`src/rtl/hack_cpu_ctrl.sv`:
```
// Multi-cycle Hack CPU controller: FETCH over a req/ack ROM handshake, then a single EXEC cycle
// that drives the external ALU and commits A/D/PC/writeM. Minimum 2 cycles per instruction.
module hack_cpu_ctrl (
  input  logic        clk,
  input  logic        reset,
  output logic        rom_req,
  output logic [14:0] rom_addr,
  input  logic        rom_ack,
  input  logic [15:0] instruction,
  input  logic [15:0] inM,
  output logic [14:0] addressM,
  output logic [15:0] outM,
  output logic        writeM,
  output logic [15:0] alu_x,
  output logic [15:0] alu_y,
  output logic        alu_zx,
  output logic        alu_nx,
  output logic        alu_zy,
  output logic        alu_ny,
  output logic        alu_f,
  output logic        alu_no,
  input  logic [15:0] alu_out,
  input  logic        alu_zr,
  input  logic        alu_ng,
  output logic [14:0] pc,
  output logic [15:0] instret
);

  typedef enum logic {ST_FETCH, ST_EXEC} state_e;

  state_e      state_q, state_d;
  logic [15:0] ir_q, ir_d;
  logic [15:0] a_q, a_d;
  logic [15:0] d_q, d_d;
  logic [14:0] pc_q, pc_d;
  logic [15:0] instret_q, instret_d;

  logic is_exec, is_c_exec, jump;

  assign is_exec   = (state_q == ST_EXEC);
  assign is_c_exec = is_exec && ir_q[15];
  assign jump      = (ir_q[2] && alu_ng) || (ir_q[1] && alu_zr) ||
                     (ir_q[0] && !alu_ng && !alu_zr);

  always_comb begin
    state_d   = state_q;
    ir_d      = ir_q;
    a_d       = a_q;
    d_d       = d_q;
    pc_d      = pc_q;
    instret_d = instret_q;
    case (state_q)
      ST_FETCH: begin
        if (rom_ack) begin
          ir_d    = instruction;
          state_d = ST_EXEC;
        end
      end
      ST_EXEC: begin
        instret_d = instret_q + 16'd1;
        state_d   = ST_FETCH;
        if (!ir_q[15]) begin
          a_d  = {1'b0, ir_q[14:0]};
          pc_d = pc_q + 15'd1;
        end else begin
          // Jump target and operands use the pre-edge A even when A is a destination.
          if (ir_q[5]) a_d = alu_out;
          if (ir_q[4]) d_d = alu_out;
          pc_d = jump ? a_q[14:0] : pc_q + 15'd1;
        end
      end
      default: state_d = ST_FETCH;
    endcase
  end

  always_ff @(posedge clk) begin
    if (reset) begin
      state_q   <= ST_FETCH;
      ir_q      <= 16'd0;
      a_q       <= 16'd0;
      d_q       <= 16'd0;
      pc_q      <= 15'd0;
      instret_q <= 16'd0;
    end else begin
      state_q   <= state_d;
      ir_q      <= ir_d;
      a_q       <= a_d;
      d_q       <= d_d;
      pc_q      <= pc_d;
      instret_q <= instret_d;
    end
  end

  assign rom_req  = !reset && !is_exec;
  assign rom_addr = pc_q;
  assign addressM = a_q[14:0];
  assign outM     = alu_out;
  assign writeM   = !reset && is_c_exec && ir_q[3];
  assign alu_x    = d_q;
  assign alu_y    = ir_q[12] ? inM : a_q;
  assign {alu_zx, alu_nx, alu_zy, alu_ny, alu_f, alu_no} = is_c_exec ? ir_q[11:6] : 6'b0;
  assign pc       = pc_q;
  assign instret  = instret_q;

endmodule

```
`config.mk`:
```
export PLATFORM = ihp-sg13g2
export DESIGN_NAME = hack_cpu_ctrl
export DESIGN_NICKNAME = d
export VERILOG_FILES = /design/src/rtl/hack_cpu_ctrl.sv
export SDC_FILE = /design/constraint.sdc
export NUM_CORES = 1
export LEC_CHECK = 0
export ABC_AREA = 1
export BUFFER_PORTS_ARGS = -buffer_cell sg13g2_buf_1
export CORE_ASPECT_RATIO = 0.9
export CORE_MARGIN = 24
export CORE_UTILIZATION = 55
export DETAILED_ROUTE_END_ITERATION = 10
export PLACE_DENSITY = 0.86
export SETUP_SLACK_MARGIN = 0.5
export SLEW_MARGIN = 20
export SYNTH_ARGS = -nofsm -noshare
export SYNTH_HDL_FRONTEND = slang
export SYNTH_SLANG_ARGS = --single-unit
```
`constraint.sdc`:
```
create_clock -name clk -period 3.4 [get_ports clk]
set_input_delay 0.34 -clock clk [delete_from_list [all_inputs] [get_ports clk]]
set_output_delay 0.34 -clock clk [all_outputs]
set_load 0.01 [all_outputs]
```
==> impl_results.md, run 1 <==
- WL Metal4: about 480 µm
- Min Clock Period, post-route: between 1.5 and 2 ns
- CTS resizes: 0
- Hold Path Class: primary input to flop
- Peak supply drop: 2.203 mV
- First-pass GRT wire length: approximately 28000 µm
- Most common cell after layout, fill and taps aside: buf_1
- Worst setup SP type: flop
- Fmax: 0.5996 GHz
- H-tree levels: 4
- Total number of vias: a little over 4000
- Share of cells above drive strength 1: 0.03277
- Cell variety after synth: 20
- DRT iter0 DRCs: 171
- DRT Metal2 WL: roughly 9600 µm
- Fin nets: around 800
- Final cell count without fillers: 763
- CTS buffer count: 17
- Diodes inserted: 0
- Via density: about 5.3
- Hold Slack: 0.2067 ns
- Die area: roughly 0.027 mm²
- P per Cell Area: between 200 and 250 mW/mm²
- Tap cells: 0
- Synth area leader: dfrbpq_1
- CTS tree: built
- Final wirelength: 18670 µm
- Avg Inst Size Synth: about 14 µm²
- Crit end category: flop
- Ranking of synthesized cells by area: dfrbpq_1 52%, o21ai_1 11%, a21oi_1 8.0%
- Area of the core: around 0.013 mm²
- Remaining Overflow, GRT: 0
- DR DRC count: 0
- Worst skew pair latency: approximately 0.33 ns
- Status: finished, violations left
- Vias in the first global route: a little over 4000
- Setup CP Type: flop to flop
- Initial antenna violation count: 0
- Crit path cell chain: inv_1, nor3_2, nand4_1, nor3_2, nand3_1, nor3_2, nand2_1, nand2_1, nand3_1, nand2_1, nand2_1
- Relative slew slack: 0.8602
- Max-slew violation count: 0
- Maximum clock path buffer count: 2
- Pin count of the biggest net entering global routing: 17
- Max-Cap Viols: 0
- RSZ-0062 raised after global routing: no
- DR pass1 iterations: 5
- Routed Antenna Nets: 0
- Slowest-stage cell, CP: dfrbpq_1
- Util after Layout: 0.7287
- CTS Root Cell: buf_4
- FF+latch count, synth: 80
- Sinks on Clock Net: 80
- Rows: 28
- CTS Hold Buffers Added: 0
- Total GRT Usage: 0.09155
- GP Congestion: 0.5919
- Crit path top cell by count: nand2_1
- Failing checks: fanout limit
- Worst path max stage delay: ~0.25 ns
- Worst EP arrival: ~1.9 ns
- Metal3 wire length: ~8600 µm
- Share of the synthesized area in the top cell type: 0.5166
- Die Ht: approximately 160 µm
- Setup TNS: 0 ns
- Synth warnings: 1
- Placed cell count: 746
- Area delta synth->final: 25.42%
- Post-Syn Instances: 534
- Setup Skew: about 0.0031 ns
- Pleak: approximately 260 nW
- Top Ports: 170
- Final setup violation count: 0
- Clock Pin Slew Worst Setup and Hold Paths: 0.03 ns
- Req. time, crit path: 3.61 ns
- Post-CTS setup buffer count: 0
- Crit share post-route: 0.4905
- Total chip power: around 0.0021 W
- Seq/Total Area, Yosys: 0.5166
- Die Wd: between 150 and 200 µm
- Drt wl/cell: roughly 24 µm
- Pins over their fanout limit: 1
- Hold Vio Cnt, Final: 0
- DP Wirelength: 16080 µm
- Initial core utilization: 0.5810
- Most frequent cells in the layout: 203 x buf_1, 94 x o21ai_1, 80 x dfrbpq_1, 80 x tiehi, 77 x inv_1
- Worst-margin pin slew: 0.3506 ns
- Mapped cell area: 0.007586 mm²
- I/O Buffers: between 150 and 200
- Worst-path maximum fanout: 6
metrics by stage:
stage,cell area [µm²],setup slack [ns]
finish,9515,1.732
floorplan,8159,1.959
global route,9515,1.539
global placement,9123,1.885
CTS,9515,1.715
detailed placement,9123,1.768
worst max-delay path, delay by kind of cell, from the launching register on:
family	cells	cell delay [ns]
flip-flops	1	0.25
buffers and inverters	1	0.07
AND/OR/NAND/NOR	10	1.22
final timing paths:
| path | start | endpoint | slack, ns | cells after the start |
|---|---|---|---|---|
| max | pc[2] | pc[14] | 1.73 | 11 |
| min | alu_out[3] | alu_x[3] | 0.21 | 3 |
| max reg2reg | pc[2] | pc[14] | 1.73 | 11 |
| min reg2reg | ir_q[13] | ir_q[13] | 0.31 | 2 |
flip-flops by register name (all words and copies together) (netlist names):
signal and cells:
is_exec 1, ir_q 16, pc 15, a_q 16
alu_x 16, instret 16
cells by family (layout without fill, tap and decap cells):
| group | after synthesis | count (layout) | synth area share |
|---|---|---|---|
| AO/OA/AOI/OAI | 163 | 163 | 0.1964 |
| XOR/XNOR | 5 | 5 | 0.009567 |
| buffers and inverters | 147 | 297 | 0.1225 |
| flip-flops | 80 | 80 | 0.5166 |
| multiplexers | 4 | 4 | 0.009567 |
| other | 1 | 80 | 0.0009567 |
| AND/OR/NAND/NOR | 134 | 134 | 0.1445 |
synthesized netlist by cell type (all sizes together):
master	n
dfrbpq	80
nand2	59
inv	77
o21ai	94
nand4	3
buf	70
xnor2	4
a221oi	2
nor2	38
nand2b	1
xor2	1
tiehi	1
a21oi	67
nand3	6
and2	6
mux2	4
nor3	21
power breakdown:
| group | total, W | switching (W) | internal [W] |
|---|---|---|---|
| Sequential | 0.00133 | 0.0000136 | 0.00131 |
| Combinational | 0.000170 | 0.000116 | 0.0000540 |
| Clock | 0.000585 | 0.000231 | 0.000354 |
layout make-up:
class,count,area (µm²)
fill,643,3542
tie,80,580.6
multi-input combinational,306,2731
clock buffer,17,391.9
sequential,80,3919
inverter,77,419.1
timing repair buffer,203,1473
metal layers:
metal	vias to the layer above	track usage	share of wire
Metal5	-	0	0
Metal4	0	0.0003199	0.025
Metal3	97	0.1518	0.46
Metal2	1786	0.2203	0.51
Metal1	2138	-	-
Note: power is estimated with default switching activity, not from simulation.
==> run 2: changes to the inputs <==
--- a/config.mk
+++ b/config.mk
@@ -9,9 +9,9 @@
 export BUFFER_PORTS_ARGS = -buffer_cell sg13g2_buf_1
 export CORE_ASPECT_RATIO = 0.9
 export CORE_MARGIN = 24
-export CORE_UTILIZATION = 55
+export CORE_UTILIZATION = 46
 export DETAILED_ROUTE_END_ITERATION = 10
-export PLACE_DENSITY = 0.86
+export PLACE_DENSITY = 0.76
 export SETUP_SLACK_MARGIN = 0.5
 export SLEW_MARGIN = 20
 export SYNTH_ARGS = -nofsm -noshare
==> constraint.sdc (replaced) <==
create_clock -name clk -period 1.48 [get_ports clk]
set_input_delay 0.148 -clock clk [delete_from_list [all_inputs] [get_ports clk]]
set_output_delay 0.148 -clock clk [all_outputs]
set_load 0.01 [all_outputs]
==> run 2 against run 1 <==
Clock skew rose by 0.0030 ns; the flow still finishes with violations (fanout limit); first-iteration DRC count is 50% higher; wire length increased by 9.8%; largest cell class unchanged; register-to-register slack worse by 1.7 ns; critical endpoint is now instret[15]; largest power group unchanged; power grew 140%.
==> impl_results.md, run 2 (synthesized netlist as in run 1, its figures left out) <==
- Worst r2r dst: instret[15] (was pc[14])
- Worst EP arrival: 1.64 ns (was 1.88 ns)
- DP Wirelength: 16310 µm (was 16080 µm)
- Initial antenna violation count: 0 (unchanged)
- Max-Cap Viols: 0 (unchanged)
- Worst-path maximum fanout: 3 (was 6)
- Die area: 0.03114 mm² (was 0.02739 mm²)
- Status: finished, violations left (unchanged)
- Initial core utilization: 0.4783 (was 0.5810)
- Crit path top cell by count: nor3_2 (was nand2_1)
- Maximum clock path buffer count: 2 (unchanged)
- H-tree levels: 4 (unchanged)
- Remaining Overflow, GRT: 0 (unchanged)
- Worst-margin pin slew: 0.1917 ns (was 0.3506 ns)
- Placement Cell Area: 0.009292 mm² (was 0.009123 mm²)
- Cell family contributing the most delay on the critical path: simple AND/OR/NAND/NOR gates (unchanged)
- R2r setup slk: 0.05 ns (was 1.73 ns)
- Final Instance Area: 0.01070 mm² (was 0.009515 mm²)
- Crit share post-route: 0.9654 (was 0.4905)
- RSZ-0062 raised after global routing: yes (was no)
- Peak supply drop: 13.08 mV (was 2.203 mV)
- Pin count of the biggest net entering global routing: 17 (unchanged)
- Vias in the first global route: 4247 (was 4071)
- Fin nets: 880 (was 818)
- Most frequent cells in the layout: 218 x buf_1, 94 x o21ai_1, 80 x tiehi, 70 x dfrbpq_1, 66 x inv_1 (was 203 x buf_1, 94 x o21ai_1, 80 x dfrbpq_1, 80 x tiehi, 77 x inv_1)
- Reg-to-Reg Start: instret[0] (was pc[2])
- Slowest-stage cell, CP: dfrbpq_2 (was dfrbpq_1)
- CTS buffer count: 17 (unchanged)
- Setup Skew: 0.006042 ns (was 0.003060 ns)
- Max-slew violation count: 0 (unchanged)
- Tap cells: 0 (unchanged)
- Crit end category: flop (unchanged)
- Fmax: 0.6999 GHz (was 0.5996 GHz)
- I/O Buffers: 169 (unchanged)
- Buf/Inv on CP: 0 (was 1)
- P per Cell Area: 475.3 mW/mm² (was 218.8 mW/mm²)
- Hold Path Class: primary input to flop (unchanged)
- Final cell count without fillers: 840 (was 763)
- DRT iter0 DRCs: 256 (was 171)
- Worst setup SP type: flop (unchanged)
- Min Clock Period, post-route: 1.429 ns (was 1.668 ns)
- Rows: 31 (was 28)
- Top Ports: 170 (unchanged)
- Util after Layout: 0.6743 (was 0.7287)
- GP Congestion: 0.6103 (was 0.5919)
- Crit. Startpoint: instret[0] (was pc[2])
- CTS Root Cell: buf_4 (unchanged)
- Setup CP Type: flop to flop (unchanged)
- Worst skew pair latency: 0.34 ns (was 0.33 ns)
- Worst path max stage delay: 0.19 ns (was 0.25 ns)
- Failing checks: fanout limit (unchanged)
- DR DRC count: 0 (unchanged)
- Clock Pin Slew Worst Setup and Hold Paths: 0.03 ns (about the same)
- Hold wc startpoint: alu_out[1] (was alu_out[3])
- Crit path cell chain: nand2_2, nor3_2, nand4_1, nor3_2, nand4_1, nor3_2, nand3_1, nand2_1, nand2_1, nor2_1 (was inv_1, nor3_2, nand4_1, nor3_2, nand3_1, nor3_2, nand2_1, nand2_1, nand3_1, nand2_1, nand2_1)
- Total GRT Usage: 0.08553 (was 0.09155)
- Most common cell after layout, fill and taps aside: buf_1 (unchanged)
- Diodes inserted: 0 (unchanged)
- Drt wl/cell: 24.40 µm (was 24.47 µm)
- Req. time, crit path: 1.69 ns (was 3.61 ns)
- Total chip power: 0.005084 W (was 0.002082 W)
- Hold depth: 3 (unchanged)
- WHS Endpoint: alu_x[1] (was alu_x[3])
- DR pass1 iterations: 4 (was 5)
- Sinks on Clock Net: 80 (unchanged)
- Area of the core: 0.01586 mm² (was 0.01306 mm²)
- Die Wd: 183.4 µm (was 171.8 µm)
- Final wirelength: 20500 µm (was 18670 µm)
- CTS tree: built (unchanged)
- Total number of vias: 4320 (was 4021)
- First-pass GRT wire length: 29630 µm (was 28030 µm)
- Area delta synth->final: 41.00% (was 25.42%)
- Pins over their fanout limit: 1 (unchanged)
- Hold Slack: 0.01651 ns (was 0.2067 ns)
- Via density: 5.143 (was 5.270)
- Die Ht: 169.8 µm (was 159.4 µm)
- Cell count of the worst reg-to-reg path: 10 (was 11)
- Share of cells above drive strength 1: 0.1607 (was 0.03277)
- Final setup violation count: 0 (unchanged)
- Hold Vio Cnt, Final: 0 (unchanged)
- Routed Antenna Nets: 0 (unchanged)
- Pleak: 385.3 nW (was 264.8 nW)
- Filler cell count: 806 (was 643)
- Placed cell count: 764 (was 746)
- Relative slew slack: 0.9236 (was 0.8602)
## run 2: area by class of cell
cell class,instances,area [µm²],share of cell area
sequential,80,3937,0.3681
multi-input combinational,306,2874,0.2687
timing repair buffer,265,2350,0.2197
tie,80,580.6,0.05428
clock buffer,32,500.8,0.04682
inverter,77,453.6,0.04241
## run 2: through the flow
step | setup TNS, ns | setup slack, ns
floorplan | 0 | 0.06981
global placement | 0 | 0.07881
detailed placement | -0.02439 | -0.02439
CTS | 0 | 0.03400
global route | -0.1987 | -0.07872
finish | 0 | 0.05124
## run 2: tightest hold or removal path, stage by stage
cell and delay, ns:
buf_1 0.08, inv_1 0.04, a21oi_1 0.05
## run 2: how the worst max path moves through the flow
stage,end,slack (ns),cells after the start
final,instret[15],0.05,10
after global routing,instret[15],-0.08,10
after CTS,instret[15],0.03,10
after detailed placement,instret[15],-0.02,10
after global placement,instret[15],0.08,10
after floorplan,pc[14],0.07,11
## run 2: routing by layer
metal   wire (µm)  track usage  share of wire
Metal4        437     0.001453          0.021
Metal3       9214       0.1383           0.45
Metal2      10790       0.2107           0.53
Metal5         53            0         0.0026
## run 2: repair_timing
item                                   4_1_cts  5_1_grt
endpoints found under the hold margin        1        6
pin swaps                                   23       23
hold buffers                                 1        6
setup endpoints to repair                   95       97
setup buffers                               20       17
gates resized for setup                     66       49
## run 2: power breakdown
group          internal, W  switching [W]  total, W
clock network     0.000928       0.000606   0.00153
logic             0.000204       0.000295  0.000499
registers          0.00302      0.0000308   0.00305
total              0.00415       0.000932   0.00508
==> run 3: changes to the inputs <==
--- a/config.mk
+++ b/config.mk
@@ -8,10 +8,9 @@
 export ABC_AREA = 1
 export BUFFER_PORTS_ARGS = -buffer_cell sg13g2_buf_1
 export CORE_ASPECT_RATIO = 0.9
-export CORE_MARGIN = 24
 export CORE_UTILIZATION = 46
 export DETAILED_ROUTE_END_ITERATION = 10
-export PLACE_DENSITY = 0.76
+export PLACE_DENSITY = 0.78
 export SETUP_SLACK_MARGIN = 0.5
 export SLEW_MARGIN = 20
 export SYNTH_ARGS = -nofsm -noshare
==> run 3 against run 2 <==
The run ends with fanout limit, setup timing unresolved; worst hold slack worse by 0.0092 ns; first-iteration DRC count up 28%; wire length up 0.38%; sequential power about the same; clock-buffer cell count down 2; worst setup slack worse by 0.10 ns; critical path type unchanged; largest cell class unchanged.
==> impl_results.md, run 3 (synthesized netlist as in run 1, its figures left out) <==
- Status: finished, violations left (unchanged)
- Failing checks: fanout limit, setup timing (was fanout limit)
- First-pass GRT wire length: 29320 µm (was 29630 µm)
- Setup Skew: 0.008919 ns (was 0.006042 ns)
- CTS tree: built (unchanged)
- Switch share: 0.1833 (about the same)
- Worst setup SP type: flop (unchanged)
- Crit path cell chain: nand2_2, nor3_2, nand4_1, buf_2, buf_1, buf_1, buf_1, buf_1, buf_1, buf_1, buf_1, buf_2, buf_8, nor2_2, nor2_1, nor3_2 (was nand2_2, nor3_2, nand4_1, nor3_2, nand4_1, nor3_2, nand3_1, nand2_1, nand2_1, nor2_1)
- DR pass1 iterations: 5 (was 4)
- Slowest-stage cell, CP: dfrbpq_2 (unchanged)
- Req. time, crit path: 1.69 ns (about the same)
- Final Instance Area: 0.01117 mm² (was 0.01070 mm²)
- Die Ht: 156.8 µm (was 169.8 µm)
- Die Wd: 170.4 µm (was 183.4 µm)
- Total GRT Usage: 0.09748 (was 0.08553)
- I/O Buffers: 169 (unchanged)
- Final cell count without fillers: 865 (was 840)
- Hold Path Class: primary input to flop (unchanged)
- Most common cell after layout, fill and taps aside: buf_1 (unchanged)
- Sinks on Clock Net: 80 (unchanged)
- Area delta synth->final: 47.19% (was 41.00%)
- DR DRC count: 0 (unchanged)
- Max-Cap Viols: 0 (unchanged)
- Internal power: 0.004166 W (was 0.004152 W)
- Area of the core: 0.01581 mm² (was 0.01586 mm²)
- Via density: 5.180 (was 5.143)
- Crit end category: flop (unchanged)
- DRT iter0 DRCs: 327 (was 256)
- Top Ports: 170 (unchanged)
- Final worst slack: -0.05020 ns (was 0.05124 ns)
- Post-place setup slack: -0.05662 ns (was -0.02439 ns)
- Total number of vias: 4481 (was 4320)
- Most frequent cells in the layout: 219 x buf_1, 94 x o21ai_1, 80 x tiehi, 70 x dfrbpq_1, 68 x inv_1 (was 218 x buf_1, 94 x o21ai_1, 80 x tiehi, 70 x dfrbpq_1, 66 x inv_1)
- Hold depth: 3 (unchanged)
- Fin nets: 907 (was 880)
- Initial core utilization: 0.4800 (was 0.4783)
- Worst-margin pin slew: 0.2182 ns (was 0.1917 ns)
- Fmax: 0.6535 GHz (was 0.6999 GHz)
- CTS Root Cell: buf_4 (unchanged)
- Crit path top cell by count: buf_1 (was nor3_2)
- NetSw: 0.0009349 W (was 0.0009321 W)
- Placed cell count: 760 (was 764)
- Setup CP Type: flop to flop (unchanged)
- Worst EP arrival: 1.74 ns (was 1.64 ns)
- RSZ-0062 raised after global routing: yes (unchanged)
- Cell family contributing the most delay on the critical path: buffers and inverters (was simple AND/OR/NAND/NOR gates)
- Pin count of the biggest net entering global routing: 17 (unchanged)
- P per Cell Area: 456.8 mW/mm² (was 475.3 mW/mm²)
- Hold Vio Cnt, Final: 0 (unchanged)
- Clock power frac: 0.296 (was 0.302)
- Buf/Inv on CP: 10 (was 0)
- Peak supply drop: 6.008 mV (was 13.08 mV)
- Placement Cell Area: 0.009284 mm² (was 0.009292 mm²)
- Diodes inserted: 0 (unchanged)
- Initial antenna violation count: 0 (unchanged)
- H-tree levels: 4 (unchanged)
- Pins over their fanout limit: 1 (unchanged)
- GP Congestion: 0.6165 (was 0.6103)
- Final setup violation count: 2 (was 0)
- Worst skew pair latency: 0.34 ns (about the same)
- Rows: 31 (unchanged)
- CTS buffer count: 17 (unchanged)
- Cell count of the worst reg-to-reg path: 16 (was 10)
- Worst path max stage delay: 0.19 ns (about the same)
- Hold Slack: 0.007338 ns (was 0.01651 ns)
- Vias in the first global route: 4322 (was 4247)
- Flop pwr share: 0.598 (was 0.600)
- Comb pwr share: 0.106 (was 0.098)
- Final wirelength: 20580 µm (was 20500 µm)
- Die area: 0.02672 mm² (was 0.03114 mm²)
- Crit share post-route: 1.034 (was 0.9654)
- Relative slew slack: 0.9130 (was 0.9236)
- Min Clock Period, post-route: 1.530 ns (was 1.429 ns)
- Drt wl/cell: 23.79 µm (was 24.40 µm)
- Clock Pin Slew Worst Setup and Hold Paths: 0.03 ns (about the same)
- Pleak: 372.4 nW (was 385.3 nW)
- Remaining Overflow, GRT: 0 (unchanged)
- Routed Antenna Nets: 0 (unchanged)
- Tap cells: 0 (unchanged)
- DP Wirelength: 15120 µm (was 16310 µm)
- Share of cells above drive strength 1: 0.1931 (was 0.1607)
- CP Depth: 16 (was 10)
- Max-slew violation count: 0 (unchanged)
- Worst-path maximum fanout: 2 (was 3)
- Maximum clock path buffer count: 2 (unchanged)
[run 3: worst paths after layout]
check | slack, ns | endpoint | startpoint
max | -0.05 | instret[7] | instret[0]
min | 0.007 | alu_x[15] | alu_out[15]
max reg2reg | -0.05 | instret[7] | instret[0]
min reg2reg | 0.30 | ir_q[13] | ir_q[13]
[run 3: metrics by stage]
| step | utilization | power [W] | TNS (ns) |
|---|---|---|---|
| 2_1_floorplan | - | 0.003308 | 0 |
| 3_3_place_gp | 0.5874 | 0.003458 | 0 |
| 3_5_place_dp | 0.5874 | 0.003471 | -0.05662 |
| 4_1_cts | 0.6572 | 0.005031 | 0 |
| 5_1_grt | 0.7065 | 0.005271 | -0.7598 |
| 6_report | 0.7065 | 0.005101 | -0.08468 |
[run 3: cell type report]
cell class / instances / area [µm²]
tie cells: 80 / 580.6
multi-input cells: 306 / 2903
clock buffers: 30 / 486.3
repair buffers: 292 / 2816
fillers: 732 / 4639
inverters: 77 / 442.7
flip-flops and latches: 80 / 3937
[run 3: layer usage]
layer,GRT usage,routed length [µm]
Metal4,0.0006897,827
Metal5,0,3
Metal3,0.1601,9226
Metal2,0.2376,10520
[run 3: power by group through the flow]
stage               Sequential [W]  Clock (W)  Combinational (W)
floorplan                  0.00307          0           0.000237
global placement           0.00308          0           0.000380
detailed placement         0.00308          0           0.000390
CTS                        0.00305    0.00153           0.000449
global route               0.00305    0.00163           0.000591
finish                     0.00305    0.00151           0.000540
[run 3: timing repair]
item,in CTS,in global routing
hold buffers,1,2
gates resized for setup,65,102
setup endpoints to repair,94,99
endpoints found under the hold margin,1,2
pin swaps,28,45
setup buffers,46,26
[run 3: worst reg2reg max path: stages (launching register included)]
cell and delay [ns]:
dfrbpq_2 0.19, nand2_2 0.07, nor3_2 0.10, nand4_1 0.15, buf_2 0.12, buf_1 0.06, buf_1 0.06, buf_1 0.06
buf_1 0.07, buf_1 0.06, buf_1 0.07, buf_1 0.08, buf_2 0.08, buf_8 0.08, nor2_2 0.05, nor2_1 0.05
nor3_2 0.06
